--- config.mk ---
export PLATFORM = ihp-sg13g2
export DESIGN_NAME = cl_to_st_unpacker
export DESIGN_NICKNAME = d
export VERILOG_FILES = /design/src/rtl/cl_st_pkg.sv /design/src/rtl/cl_to_st_unpacker.sv
export SDC_FILE = /design/constraint.sdc
export NUM_CORES = 1
export LEC_CHECK = 0
export ABC_CLOCK_PERIOD_IN_PS = 1400
export BUFFER_PORTS_ARGS = -buffer_cell sg13g2_buf_2
export CAP_MARGIN = 0
export CORE_ASPECT_RATIO = 0.5
export CORE_MARGIN = 24
export CORE_UTILIZATION = 50
export DETAILED_ROUTE_END_ITERATION = 10
export PLACE_DENSITY = 0.73
export SYNTH_ARGS = -nofsm -noshare
export SYNTH_HDL_FRONTEND = slang
export SYNTH_SLANG_ARGS = --single-unit
export TNS_END_PERCENT = 1
--- constraint.sdc ---
create_clock -name clk -period 1.4 [get_ports clk]
set_input_delay 0.07 -clock clk [delete_from_list [all_inputs] [get_ports clk]]
set_output_delay 0.07 -clock clk [all_outputs]
set_load 0.02 [all_outputs]
--- src/rtl/cl_st_pkg.sv ---
// cl_st_pkg: head field positions and FSM state encoding
// shared by the cache-line to symbol-stream unpacker.
package cl_st_pkg;

  typedef enum logic [1:0] {
    S_IDLE  = 2'd0,
    S_FETCH = 2'd1,
    S_LOAD  = 2'd2,
    S_SHIFT = 2'd3
  } state_t;

  // LEN sits at the bottom of the head.
  localparam int unsigned HEAD_LEN_LSB = 0;

  // Flags are counted down from the top of the head.
  localparam int unsigned HEAD_EOF_OFS = 1;
  localparam int unsigned HEAD_SOF_OFS = 2;

  function automatic int unsigned head_sof_bit(
    input int unsigned head_w
  );
    return head_w - HEAD_SOF_OFS;
  endfunction

  function automatic int unsigned head_eof_bit(
    input int unsigned head_w
  );
    return head_w - HEAD_EOF_OFS;
  endfunction

endpackage

--- src/rtl/cl_to_st_unpacker.sv ---
// cl_to_st_unpacker: reads cache lines from a FIFO and
// streams their payload as ST-bit symbols, LSB first.
//
// Ports:
//   clk, rst      : clock, synchronous active-high reset
//   ff_empty      : FIFO empty
//   ff_rdreq      : FIFO read request (q valid next cycle)
//   ff_q          : FIFO data, head in [CL_HEAD-1:0]
//   source_ready  : downstream ready
//   source_data   : current symbol
//   source_valid  : symbol valid
//   source_sop    : first symbol of a frame
//   source_eop    : last symbol of a frame
//   ff_rd_finish  : pulse after eop when FIFO drained
//   err_len       : pulse on bad LEN or nested SOF
module cl_to_st_unpacker
  import cl_st_pkg::*;
#(
  parameter int CL      = 512,
  parameter int CL_HEAD = 16,
  parameter int ST      = 12,
  parameter int W_LEN   = 10
) (
  input  logic          clk,
  input  logic          rst,
  input  logic          ff_empty,
  output logic          ff_rdreq,
  input  logic [CL-1:0] ff_q,
  input  logic          source_ready,
  output logic [ST-1:0] source_data,
  output logic          source_valid,
  output logic          source_sop,
  output logic          source_eop,
  output logic          ff_rd_finish,
  output logic          err_len
);

  localparam int CL_PAYLOAD = CL - CL_HEAD;
  localparam int MAX_SYM    = CL_PAYLOAD / ST;
  localparam int SOF_BIT    = int'(head_sof_bit(CL_HEAD));
  localparam int EOF_BIT    = int'(head_eof_bit(CL_HEAD));

  localparam logic [W_LEN-1:0] MAX_LEN = W_LEN'(MAX_SYM);
  localparam logic [W_LEN-1:0] ONE     = W_LEN'(1);

  if (MAX_SYM >= 2**W_LEN || ST > CL_PAYLOAD ||
      CL_HEAD < W_LEN + 2) begin : g_bad_params
    $error("cl_to_st_unpacker: bad parameters");
  end

  // Head bits between LEN and the flags carry nothing.
  if (CL_HEAD > W_LEN + 2) begin : g_pad
    logic unused_pad;
    assign unused_pad = ^ff_q[CL_HEAD-3:W_LEN];
  end

  state_t state_q, state_d;

  logic [CL_PAYLOAD-1:0] sreg_q;
  logic [W_LEN-1:0]      cnt_q;
  logic                  sof_q;
  logic                  eof_q;
  logic                  first_q;
  logic                  open_q;
  logic                  fin_q;

  logic [W_LEN-1:0] head_len;
  logic [W_LEN-1:0] len_clamp;
  logic             head_sof;
  logic             head_eof;
  logic             len_zero;
  logic             len_over;
  logic             xfer;
  logic             last;
  logic             rdreq;
  logic             err;

  assign head_len  = ff_q[HEAD_LEN_LSB +: W_LEN];
  assign head_sof  = ff_q[SOF_BIT];
  assign head_eof  = ff_q[EOF_BIT];
  assign len_zero  = (head_len == '0);
  assign len_over  = (head_len > MAX_LEN);
  assign len_clamp = len_over ? MAX_LEN : head_len;

  assign source_valid = (state_q == S_SHIFT);
  assign xfer         = source_valid & source_ready;
  assign last         = (cnt_q == ONE);

  assign source_data  = sreg_q[ST-1:0];
  assign source_sop   = source_valid & first_q & sof_q;
  assign source_eop   = source_valid & eof_q & last;
  assign ff_rd_finish = fin_q;

  // rst also masks the decode-driven pulses so nothing
  // escapes while the state register is being cleared.
  assign ff_rdreq = rdreq & ~rst;
  assign err_len  = err & ~rst;

  always_comb begin
    state_d = state_q;
    rdreq   = 1'b0;
    err     = 1'b0;
    unique case (state_q)
      S_IDLE: begin
        if (!ff_empty) begin
          rdreq   = 1'b1;
          state_d = S_FETCH;
        end
      end
      S_FETCH: begin
        state_d = S_LOAD;
      end
      S_LOAD: begin
        err = len_zero | len_over |
              (head_sof & open_q);
        // An empty line is dropped and the next
        // one fetched straight away.
        if (len_zero) begin
          rdreq   = ~ff_empty;
          state_d = ff_empty ? S_IDLE : S_FETCH;
        end else begin
          state_d = S_SHIFT;
        end
      end
      S_SHIFT: begin
        if (xfer && last) begin
          rdreq   = ~ff_empty;
          state_d = ff_empty ? S_IDLE : S_FETCH;
        end
      end
      default: begin
        state_d = S_IDLE;
      end
    endcase
  end

  always_ff @(posedge clk) begin
    if (rst) begin
      state_q <= S_IDLE;
      sreg_q  <= '0;
      cnt_q   <= '0;
      sof_q   <= 1'b0;
      eof_q   <= 1'b0;
      first_q <= 1'b0;
      open_q  <= 1'b0;
      fin_q   <= 1'b0;
    end else begin
      state_q <= state_d;
      fin_q   <= xfer & source_eop & ff_empty;
      if (state_q == S_LOAD) begin
        sreg_q  <= ff_q[CL-1:CL_HEAD];
        cnt_q   <= len_clamp;
        sof_q   <= head_sof & ~len_zero;
        eof_q   <= head_eof & ~len_zero;
        first_q <= 1'b1;
        if (!len_zero && head_sof) begin
          open_q <= 1'b1;
        end
      end else if (xfer) begin
        sreg_q  <= sreg_q >> ST;
        cnt_q   <= cnt_q - ONE;
        first_q <= 1'b0;
        if (source_eop) begin
          open_q <= 1'b0;
        end
      end
    end
  end

endmodule

== Word level (Yosys, flattened, before mapping) ==
Cells that the tools add are included.

* $add $sub $neg: 1
* Magnitude comparators: 1
* Equality and inequality tests: 7
* Mux-type cells: 21
* Bitwise gates (word level): 17
* Reduce and logical (&&, ||, !) cells: 9

{| class="wikitable"
|+ Operators with widths
! kind !! number
|-
| $mux W496 || 2
|-
| $mux W10 || 3
|-
| $and A1 B1 Y1 || 12
|-
| $mux W1 || 11
|-
| $eq A10 B1 Y1 const B || 1
|-
| $gt A10 B6 Y1 const B || 1
|-
| $logic_not A10 Y1 || 1
|-
| $sub A10 B1 Y10 const B || 1
|-
| $pmux W2 S4 || 1
|-
| $mux W2 || 3
|-
| $eq A2 B2 Y1 const B || 2
|-
| $ne A2 B1 Y1 const B || 2
|-
| $reduce_bool A2 Y1 || 2
|-
| $not A1 Y1 || 3
|-
| $pmux W1 S3 || 1
|-
| $reduce_and A3 Y1 || 1
|-
| $eq A2 B1 Y1 const B || 1
|-
| $logic_and A1 B1 Y1 || 2
|-
| $logic_not A2 Y1 || 1
|-
| $ne A2 B2 Y1 const B || 1
|-
| $or A1 B1 Y1 || 2
|-
| $reduce_and A2 Y1 || 1
|-
| $logic_not A1 Y1 || 1
|}

* Flip-flop bits (word level): 513
* Bits of input ports: 516
* Output and inout bits: 18
* Word-level logic and storage cells: 64

== Depth between registers and ports, before layout ==
Gate-level depths: netlist of the first run.

* Depth in word-level cells: 6
* Gate-level depth with buffers: 10
* Depth with buffers taken out: 5

== Least setup slack after synthesis of the first run ==
No wires, ideal clock.

* Kind: register to register
* Start: register state_q[1]
* End: register sreg_q[361]
* Setup time: 131 ps
* Data arrival time: 938 ps
* Required time: 1269 ps
* Slack: 331 ps
* Stages on the path, launching flop included: 9
* Buffers on the path: 4
* Period minus slack after synthesis: 1069 ps
* Path through: dfrbpq_1 -> buf_8 -> nor2b_2 -> buf_8 -> buf_16 -> buf_8 -> mux2_1 -> nor2_1 -> nor3_2

* Word-level cells in the longest chain between the ends: 3
* Elaborated cells between the ends (all ways): 5
* Those cells by class: eq/ne (2); mux (1); bitwise (1); reduce/logical (1)

{| class="wikitable"
|+ RTL lines
! item !! line !! RTL
|-
| from (decl) || cl_to_st_unpacker.sv:57 || <nowiki>state_t state_q, state_d;</nowiki>
|-
| from (signal assigned) || cl_to_st_unpacker.sv:148 || <nowiki>state_q <= state_d;</nowiki>
|-
| $eq A2 B2 Y1 || cl_to_st_unpacker.sv:85 || <nowiki>assign source_valid = (state_q == S_SHIFT);</nowiki>
|-
| $and A1 B1 Y1 || cl_to_st_unpacker.sv:86 || <nowiki>assign xfer = source_valid & source_ready;</nowiki>
|-
| $reduce_bool A2 Y1 (no line) || n/a ||
|-
| to (signal assigned) || cl_to_st_unpacker.sv:151 || <nowiki>sreg_q <= ff_q[CL-1:CL_HEAD];</nowiki>
|-
| to (signal assigned) || cl_to_st_unpacker.sv:160 || <nowiki>sreg_q <= sreg_q >> ST;</nowiki>
|-
| to (decl) || cl_to_st_unpacker.sv:59 || <nowiki>logic [CL_PAYLOAD-1:0] sreg_q;</nowiki>
|}

Parallel ways exist; a longest one is shown, timed or not.
A chain may end at the register's enable or synchronous reset.

== Worst setup path after layout of the first run ==
* Start: register state_q[1]
* End: output port err_len

* Word-level cells in the longest chain between the ends: 3

{| class="wikitable"
|+ RTL lines
! item !! line !! RTL
|-
| $eq A2 B2 Y1 || cl_to_st_unpacker.sv:103 || <nowiki>unique case (state_q)</nowiki>
|-
| $mux W1 || cl_to_st_unpacker.sv:103 ||
|-
| $and A1 B1 Y1 || cl_to_st_unpacker.sv:97 || <nowiki>assign err_len = err & ~rst;</nowiki>
|-
| to (decl) || cl_to_st_unpacker.sv:35 || <nowiki>output logic err_len</nowiki>
|}

No other way between the ends.

==> impl_metrics.env, run 1 <==
export IMPL_cp_cell_sequence="nor2b_2 > buf_8 > buf_8 > buf_8 > buf_2 > nand2_1 > a21oi_2 > buf_8"
export IMPL_ys_ff_latch=513
export IMPL_cts_htree_levels=4
export IMPL_cp_required_ps=1330
export IMPL_max_slew_margin_pct=88.8
export IMPL_fanout_violations=1
export IMPL_rsz0062_at_grt="true"
export IMPL_die_area_sq_um=147000
export IMPL_antenna_found_initial=0
export IMPL_die_width_um=520
export IMPL_final_nets=4998
export IMPL_outcome="complete, but fails checks"
export IMPL_track_usage_pct=10.9
export IMPL_crit_cells=8
export IMPL_vias_per_cell=5.47
export IMPL_start_util_pct=51.2
export IMPL_yosysTopAreaCellShare_pct=45.2
export IMPL_min_path_type="in -> reg"
export IMPL_grt_pass1_wl_um=191000
export IMPL_boundaryPins=534
export IMPL_critical_path_class="reg -> out"
export IMPL_mostFrequentLayoutCells="766 x nor2_1, 629 x buf_2, 513 x tiehi, 511 x dfrbpq_1, 475 x mux2_1"
export IMPL_use_metal2_pct=30.2
export IMPL_yosysUniqueCellTypes=36
export IMPL_setup_viol=0
export IMPL_critPathMaxFanout=8
export IMPL_slew_viol_final=0
export IMPL_vdd_ir_drop_max_mv=24.9
export IMPL_wl_per_cell_um=28.4
export IMPL_r2r_end="sreg_q[275]"
export IMPL_post_dp_hpwl_um=96600
export IMPL_max_freq_mhz=731
export IMPL_drt_iter0_drc=1535
export IMPL_cts_sinks=513
export IMPL_syn_area_per_cell_sq_um=19.5
export IMPL_ys_seq_area_share_pct=45.2
export IMPL_rrSetupSlack_ps=40
export IMPL_cts_root_buffer="buf_16"
export IMPL_rr_worst_depth=9
export IMPL_place_inst=4048
export IMPL_synth_top_area_cell="dfrbpq_1"
export IMPL_synthCells=2850
export IMPL_cts_tree="built"
export IMPL_top_usage_layer="Metal2"
export IMPL_numCtsBuffers=82
export IMPL_use_metal3_pct=14.5
export IMPL_startpoint_type="flop"
export IMPL_grt_pass1_vias=25900
export IMPL_clk_pin_slew_worst_paths_ps=30
export IMPL_total_power_uw=45500
export IMPL_drive_gt1_share_pct=33.3
export IMPL_grt_start_max_net_pins=17
export IMPL_hold_viol=0
export IMPL_port_buffer_count=529
export IMPL_crit_arrival_ps=1300
export IMPL_worstSetupEndpoint="err_len"
export IMPL_vias=24600
export IMPL_metal4_usage_pct=0.619
export IMPL_slowest_delay_ps=190
export IMPL_skew_ps=8.55
export IMPL_tns_ps=0
export IMPL_cp_buffers_inverters=5
export IMPL_layout_min_cycle_time_ps=1370
export IMPL_cp_slowest_cell="dfrbpq_2"
export IMPL_drtPass1Iterations=5
export IMPL_ant_nets=0
export IMPL_final_common_cell="nor2_1"
export IMPL_taps=0
export IMPL_synth_area_leaders="dfrbpq_1 45%, mux2_1 16%, nor3_2 13%"
export IMPL_post_route_period_util_pct=97.7
export IMPL_cp_end_kind="output pin"
export IMPL_drv_cap=0
export IMPL_cp_top_family="buffers and inverters"
export IMPL_r2r_start="state_q[1]"
export IMPL_overflow=0
export IMPL_violations="fanout limit"
export IMPL_worst_pin_slew_ps=280
export IMPL_diodes=0
export IMPL_crit_start="state_q[1]"
export IMPL_powerDensity_nw_per_um2=616
export IMPL_die_h_um=284
export IMPL_drc_errors=0
export IMPL_hp_start="ff_q[202]"
export IMPL_netlist_area_sq_um=55600
export IMPL_rows=61
export IMPL_core_area_sq_um=109000
export IMPL_drt_total_wl_um=128000
export IMPL_yosysWarnings=1
export IMPL_clk_latency_ps=330
export IMPL_place_gp_congestion=0.553
export IMPL_power_leakage_uw=2.80
export IMPL_clockBufferDepth=3
export IMPL_fin_cells=4497
export IMPL_cpMostUsedCell="buf_8"
export IMPL_holdWs_ps=54.0
export IMPL_area_growth_pct=32.9
-- cells in the mapped netlist, drive strengths merged --
library cell	number
and4	1
or4	3
and2	8
a21oi	26
dfrbpq	513
inv	10
nand4	4
nand3	16
mux2	475
or3	1
nor2	971
nand3b	3
o21ai	13
nor4	7
nor2b	5
a221oi	10
and3	4
tiehi	1
nand2	24
nor3	487
buf	255
nand2b	2
a22oi	1
a21o	7
xnor2	3
-- flip-flops by register name (all words and copies together) (netlist names) --
name and cells:
sreg_q 496, eof_q 1, cnt_q 10, state_q 2
sof_q 1, ff_rd_finish 1, first_q 1, open_q 1
-- per-layer routing --
layer,routed length (um),vias to the layer above
Metal2,76100,11200
Metal5,8,-
Metal4,5320,5
Metal1,-,12800
Metal3,46500,626
-- what timing repair did --
action                                 CTS  global route
pin swaps                                3             4
setup endpoints to repair               21           118
hold buffers                           340             0
setup buffers                            2             8
gates cloned                             0             0
gates resized for setup                 13            30
endpoints found under the hold margin  341             0
-- metrics by stage --
step | setup WS (ps) | cell area, sq um | utilization (%)
finish | 31.8 | 73900 | 68.0
CTS | -91.9 | 73700 | 67.8
global placement | 113 | 63600 | 58.5
floorplan | 331 | 59300 | -
global route | -88.9 | 73900 | 68.0
detailed placement | -233 | 63600 | 58.5
-- how the worst min path moves through the flow --
stage | slack [ps] | depth (start not counted) | end
2_1_floorplan | 170 | 2 | ff_rd_finish
3_3_place_gp | 250 | 3 | sreg_q[494]
3_5_place_dp | 250 | 3 | sreg_q[495]
4_1_cts | 0.2 | 4 | sreg_q[453]
5_1_grt | 6 | 4 | sreg_q[206]
6_report | 50 | 4 | sreg_q[186]
-- worst reg2reg max path: stages (launching register included) --
cell and delay [ps]:
dfrbpq_2 190, nor2b_2 130, buf_8 120, buf_1 120, buf_8 120, buf_4 130
buf_1 110, mux2_1 170, nor2_1 90, nor3_2 40
-- cell families (layout without fill, tap and decap cells) --
group / count (synthesis) / in the layout / synth area share (%)
multiplexers: 475 / 475 / 15.5
other: 1 / 513 / 0.0131
flip-flops: 513 / 513 / 45.2
AO/OA/AOI/OAI: 57 / 57 / 1.08
buffers and inverters: 265 / 1400 / 8.83
AND/OR/NAND/NOR: 1536 / 1536 / 29.3
XOR/XNOR: 3 / 3 / 0.0783
-- where the power goes --
part / switching (uW) / total [uW] / internal [uW]
sequential: 659 / 22600 / 22000
clock: 4860 / 15000 / 10200
combinational: 3710 / 7860 / 4150
total: 9240 / 45500 / 36300
-- final cells by class --
class / count / area, sq um
clock buffer: 98 / 4450
clock inverter: 1 / 5.44
fill: 4845 / 34800
inverter: 10 / 56.2
multi-input combinational: 2071 / 25600
sequential: 513 / 25100
tie: 513 / 3720
timing repair buffer: 1291 / 14900
Power figures use the tool's default switching activity.
==> run 2: changes to the inputs <==
MAX_ROUTING_LAYER = Metal4   (was unset)
==> run 2 against run 1 <==
The run still ends with fanout limit unresolved. Count of clock-buffer cells in the layout stayed put. Die area stayed put. Worst hold slack better by 1.2 ps. Largest power group unchanged.
==> impl_metrics.env, run 2 (synthesized netlist as in run 1, its figures left out) <==
export IMPL_vias=24500
export IMPL_core_area_sq_um=109000
export IMPL_hold_viol=0
export IMPL_place_gp_congestion=0.690
export IMPL_worst_pin_slew_ps=278
export IMPL_crit_arrival_ps=1310
export IMPL_final_common_cell="nor2_1"
export IMPL_critPathMaxFanout=8
export IMPL_cp_required_ps=1330
export IMPL_rows=61
export IMPL_power_leakage_uw=2.80
export IMPL_finalWorstSetupSlack_ps=19.0
export IMPL_skew_ps=7.92
export IMPL_final_nets=4998
export IMPL_boundaryPins=534
export IMPL_max_slew_margin_pct=88.9
export IMPL_post_route_period_util_pct=98.6
export IMPL_vdd_ir_drop_max_mv=24.5
export IMPL_drc_errors=0
export IMPL_startpoint_type="flop"
export IMPL_largest_reg_flops=496
export IMPL_max_freq_mhz=724
export IMPL_fin_cells=4497
export IMPL_place_inst=4048
export IMPL_clk_pin_slew_worst_paths_ps=30
export IMPL_die_h_um=284
export IMPL_drtPass1Iterations=5
export IMPL_routed_wl_metal3_um=46400
export IMPL_outcome="complete, but fails checks"
export IMPL_vias_per_cell=5.44
export IMPL_mostFrequentLayoutCells="766 x nor2_1, 630 x buf_2, 513 x tiehi, 511 x dfrbpq_1, 475 x mux2_1"
export IMPL_post_dp_hpwl_um=96600
export IMPL_ant_nets=0
export IMPL_antenna_found_initial=0
export IMPL_cts_sinks=513
export IMPL_drive_gt1_share_pct=33.3
export IMPL_setup_viol=0
export IMPL_port_buffer_count=529
export IMPL_reg_top3="sreg_q x496, cnt_q x10, state_q x2"
export IMPL_drt_iter0_drc=1422
export IMPL_fanout_violations=1
export IMPL_fin_util_pct=68.0
export IMPL_dr_wl_metal4_um=4780
export IMPL_die_width_um=520
export IMPL_top_layer_used="Metal4"
export IMPL_rr_worst_depth=10
export IMPL_min_path_type="in -> reg"
export IMPL_top_register="sreg_q"
export IMPL_total_power_uw=45500
export IMPL_fillers=4844
export IMPL_pre_cts_slack_ps=-233
export IMPL_start_util_pct=51.2
export IMPL_cp_end_kind="output pin"
export IMPL_slew_viol_final=0
export IMPL_area_growth_pct=32.9
export IMPL_overflow=0
export IMPL_layout_min_cycle_time_ps=1380
export IMPL_drv_cap=0
export IMPL_critical_path_class="reg -> out"
export IMPL_die_area_sq_um=147000
export IMPL_numCtsBuffers=82
export IMPL_cts_root_buffer="buf_16"
export IMPL_grt_pass1_vias=26100
export IMPL_min_path_cells=4
export IMPL_powerDensity_nw_per_um2=616
export IMPL_cts_htree_levels=4
export IMPL_grt_start_max_net_pins=17
export IMPL_wl_metal2_um=76700
export IMPL_clk_latency_ps=330
export IMPL_diodes=0
export IMPL_track_usage_pct=15.1
export IMPL_rsz0062_at_grt="true"
export IMPL_violations="fanout limit"
export IMPL_wl_per_cell_um=28.4
export IMPL_clockBufferDepth=3
export IMPL_grt_pass1_wl_um=192000
export IMPL_taps=0
export IMPL_drt_total_wl_um=128000
export IMPL_cts_tree="built"
export IMPL_holdWs_ps=55.2
[run 2: per-stage QoR]
step / TNS (ps) / area (sq um)
6_report: 0 / 73900
5_1_grt: -368 / 73900
4_1_cts: -108 / 73700
3_5_place_dp: -1880 / 63600
3_3_place_gp: 0 / 63600
2_1_floorplan: 0 / 59300
[run 2: final timing paths]
kind | start | to | slack (ps)
worst max-delay path | state_q[1] | err_len | 20
worst min-delay path | ff_q[234] | sreg_q[218] | 60
worst max register to register | state_q[1] | sreg_q[304] | 50
worst min register to register | open_q | open_q | 290
[run 2: power by group]
group,switching (uW),internal (uW)
Combinational,3710,4150
Sequential,663,22000
Clock,4860,10200
[run 2: worst max-delay path: stages (launching register included)]
cell and delay, ps:
dfrbpq_2 200, nor2b_2 140, buf_8 120, buf_8 90, buf_8 80, buf_2 80
nand2_1 70, a21oi_2 100, buf_8 100
[run 2: final cells by class]
| cell class | instances | area, sq um | share of cell area [%] |
|---|---|---|---|
| inverters | 10 | 56.2 | 0.0761 |
| repair buffers | 1291 | 14900 | 20.2 |
| flip-flops and latches | 513 | 25100 | 34.0 |
| clock buffers | 98 | 4450 | 6.02 |
| clock inverters | 1 | 5.44 | 0.00737 |
| multi-input cells | 2071 | 25600 | 34.6 |
| tie cells | 513 | 3720 | 5.04 |
[run 2: timing repair]
item	in CTS	in global routing
setup buffers	2	8
gates resized for setup	13	31
setup endpoints to repair	21	121
hold endpoints to repair	341	0
hold buffers	340	0
pin swaps	3	4
[run 2: metal layers]
layer	vias to the layer above	track usage (%)
Metal1	12800	-
Metal2	11200	30.2
Metal3	533	14.5
Metal4	0	0.619
Metal5	-	-
==> run 3: changes to the inputs <==
CORE_UTILIZATION = 30   (was 50)
PLACE_DENSITY = unset   (was 0.73)
==> run 3 against run 2 <==
The run ends with fanout limit, setup timing unresolved. Count of clock-buffer cells in the layout unchanged. Core utilization decreased by 27 points. Register-to-register slack improved by 30 ps. Combinational power increased by 2%. Non-clock buffer count decreased by 30. Sequential share of layout area about the same. Sequential cell count unchanged. Die area increased by 57%. Global-route usage decreased by 4.7 points. Final cell count decreased by 0.62%. First-iteration DRC count increased by 29%. Critical path type is now in -> out. Largest power group unchanged.
==> impl_metrics.env, run 3 (synthesized netlist as in run 1, its figures left out) <==
export IMPL_setup_viol=1
export IMPL_cp_end_kind="output pin"
export IMPL_final_nets=4968
export IMPL_drt_iter0_drc=1836
export IMPL_startpoint_type="input port"
export IMPL_drt_total_wl_um=141000
export IMPL_rows=79
export IMPL_cts_root_buffer="buf_16"
export IMPL_fanout_violations=1
export IMPL_power_leakage_uw=7.31
export IMPL_boundaryPins=534
export IMPL_violations="fanout limit, setup timing"
export IMPL_vias_per_cell=5.59
export IMPL_final_common_cell="nor2_1"
export IMPL_outcome="complete, but fails checks"
export IMPL_place_gp_congestion=0.591
export IMPL_p_int_uw=36400
export IMPL_crit_arrival_ps=1350
export IMPL_dr_wl_metal4_um=8170
export IMPL_critPathMaxFanout=3
export IMPL_top_register="sreg_q"
export IMPL_tns_ps=-18.2
export IMPL_core_area_sq_um=182000
export IMPL_vias=25000
export IMPL_worst_pin_slew_ps=284
export IMPL_vdd_ir_drop_max_mv=16.8
export IMPL_fillers=10900
export IMPL_grt_start_max_net_pins=17
export IMPL_drive_gt1_share_pct=34.3
export IMPL_routed_wl_metal3_um=44900
export IMPL_finalWorstSetupSlack_ps=-18.2
export IMPL_die_h_um=352
export IMPL_slew_viol_final=0
export IMPL_min_path_type="in -> reg"
export IMPL_grt_pass1_wl_um=201000
export IMPL_wl_metal2_um=87800
export IMPL_cts_sinks=513
export IMPL_die_width_um=657
export IMPL_cts_tree="built"
export IMPL_combinationalPowerShare_pct=17.5
export IMPL_max_slew_margin_pct=88.7
export IMPL_multi_input_area_sq_um=25600
export IMPL_numCtsBuffers=82
export IMPL_overflow=0
export IMPL_cts_htree_levels=4
export IMPL_drc_errors=0
export IMPL_cp_required_ps=1330
export IMPL_skew_ps=17.9
export IMPL_powerDensity_nw_per_um2=619
export IMPL_seq_area_sq_um=25100
export IMPL_total_power_uw=45700
export IMPL_hold_viol=0
export IMPL_start_util_pct=30.6
export IMPL_critical_path_class="in -> out"
export IMPL_area_growth_pct=32.8
export IMPL_power_frac_clock_pct=33.0
export IMPL_drtPass1Iterations=5
export IMPL_clk_pin_slew_worst_paths_ps=20
export IMPL_max_freq_mhz=705
export IMPL_drv_cap=0
export IMPL_clk_latency_ps=340
export IMPL_ant_nets=0
export IMPL_die_area_sq_um=231000
export IMPL_switching_share_pct=20.5
export IMPL_rsz0062_at_grt="true"
export IMPL_track_usage_pct=10.4
export IMPL_antenna_found_initial=1
export IMPL_largest_reg_flops=496
export IMPL_seq_power_share_pct=49.5
export IMPL_mostFrequentLayoutCells="770 x nor2_1, 638 x buf_2, 513 x tiehi, 511 x dfrbpq_1, 475 x mux2_1"
export IMPL_reg_top3="sreg_q x496, cnt_q x10, state_q x2"
export IMPL_wl_per_cell_um=31.5
export IMPL_post_route_period_util_pct=101
export IMPL_post_dp_hpwl_um=112000
export IMPL_clockBufferDepth=3
export IMPL_holdWs_ps=37.2
export IMPL_top_layer_used="Metal4"
export IMPL_grt_pass1_vias=26000
export IMPL_switchingPower_uw=9360
export IMPL_layout_min_cycle_time_ps=1420
export IMPL_port_buffer_count=529
export IMPL_taps=0
-- run 3: cell types whose count changed in the layout (fill, tap and decap cells not counted), sizes merged --
cell	before	now
antennanp	0	2
buf	1049	1051
dlygate4sd3	340	308
-- run 3: worst max-delay path, cell delays in order --
cell,delay [ps]
dlygate4sd3_1,380
buf_2,90
or4_1,210
or4_1,250
a21o_1,150
a21oi_2,100
buf_8,100
-- run 3: through the flow --
| step | worst slack, ps | instance area (sq um) | util [%] | instances |
|---|---|---|---|---|
| 6_report | -18.2 | 73900 | 40.6 | 4469 |
| 5_1_grt | -88.1 | 73800 | 40.6 | 4468 |
| 4_1_cts | -29.4 | 73000 | 40.2 | 4421 |
| 3_5_place_dp | -176 | 64100 | 35.3 | 4051 |
| 3_3_place_gp | 69.1 | 64000 | 35.2 | 4042 |
| 2_1_floorplan | 331 | 59300 | - | 3362 |
-- run 3: timing repair --
item	in CTS	in global routing
pin swaps	4	7
resized for setup	10	28
setup endpoints to repair	33	57
setup buffers	5	5
endpoints found under the hold margin	266	42
hold buffers	266	42
-- run 3: cell type report --
type | count | area share, %
inverters | 10 | 0.0762
flip-flops and latches | 513 | 34.0
repair buffers | 1261 | 20.2
multi-input cells | 2071 | 34.6
clock inverters | 1 | 0.00737
tie cells | 513 | 5.04
diodes | 2 | 0.0147
clock buffers | 98 | 6.02
-- run 3: routing by layer --
layer / track usage, % / up-vias
Metal1: - / 12700
Metal2: 21.9 / 11600
Metal3: 8.97 / 703
Metal4: 0.793 / 0
Metal5: - / -
-- run 3: path summary, 6_finish.rpt --
check | startpoint | endpoint | slack, ps | depth (start not counted)
max | ff_q[9] | ff_rdreq | -20 | 7
min | ff_q[216] | sreg_q[200] | 40 | 4
max reg2reg | state_q[1] | sreg_q[48] | 80 | 10
min reg2reg | open_q | open_q | 290 | 2
-- run 3: power by group through the flow --
stage               registers, uW  clock network (uW)  logic [uW]
floorplan                   22500                   0        5940
global placement            22800                   0        7160
detailed placement          22800                   0        7280
CTS                         22700               15300        7830
global route                22800               15800        8660
finish                      22700               15100        7980
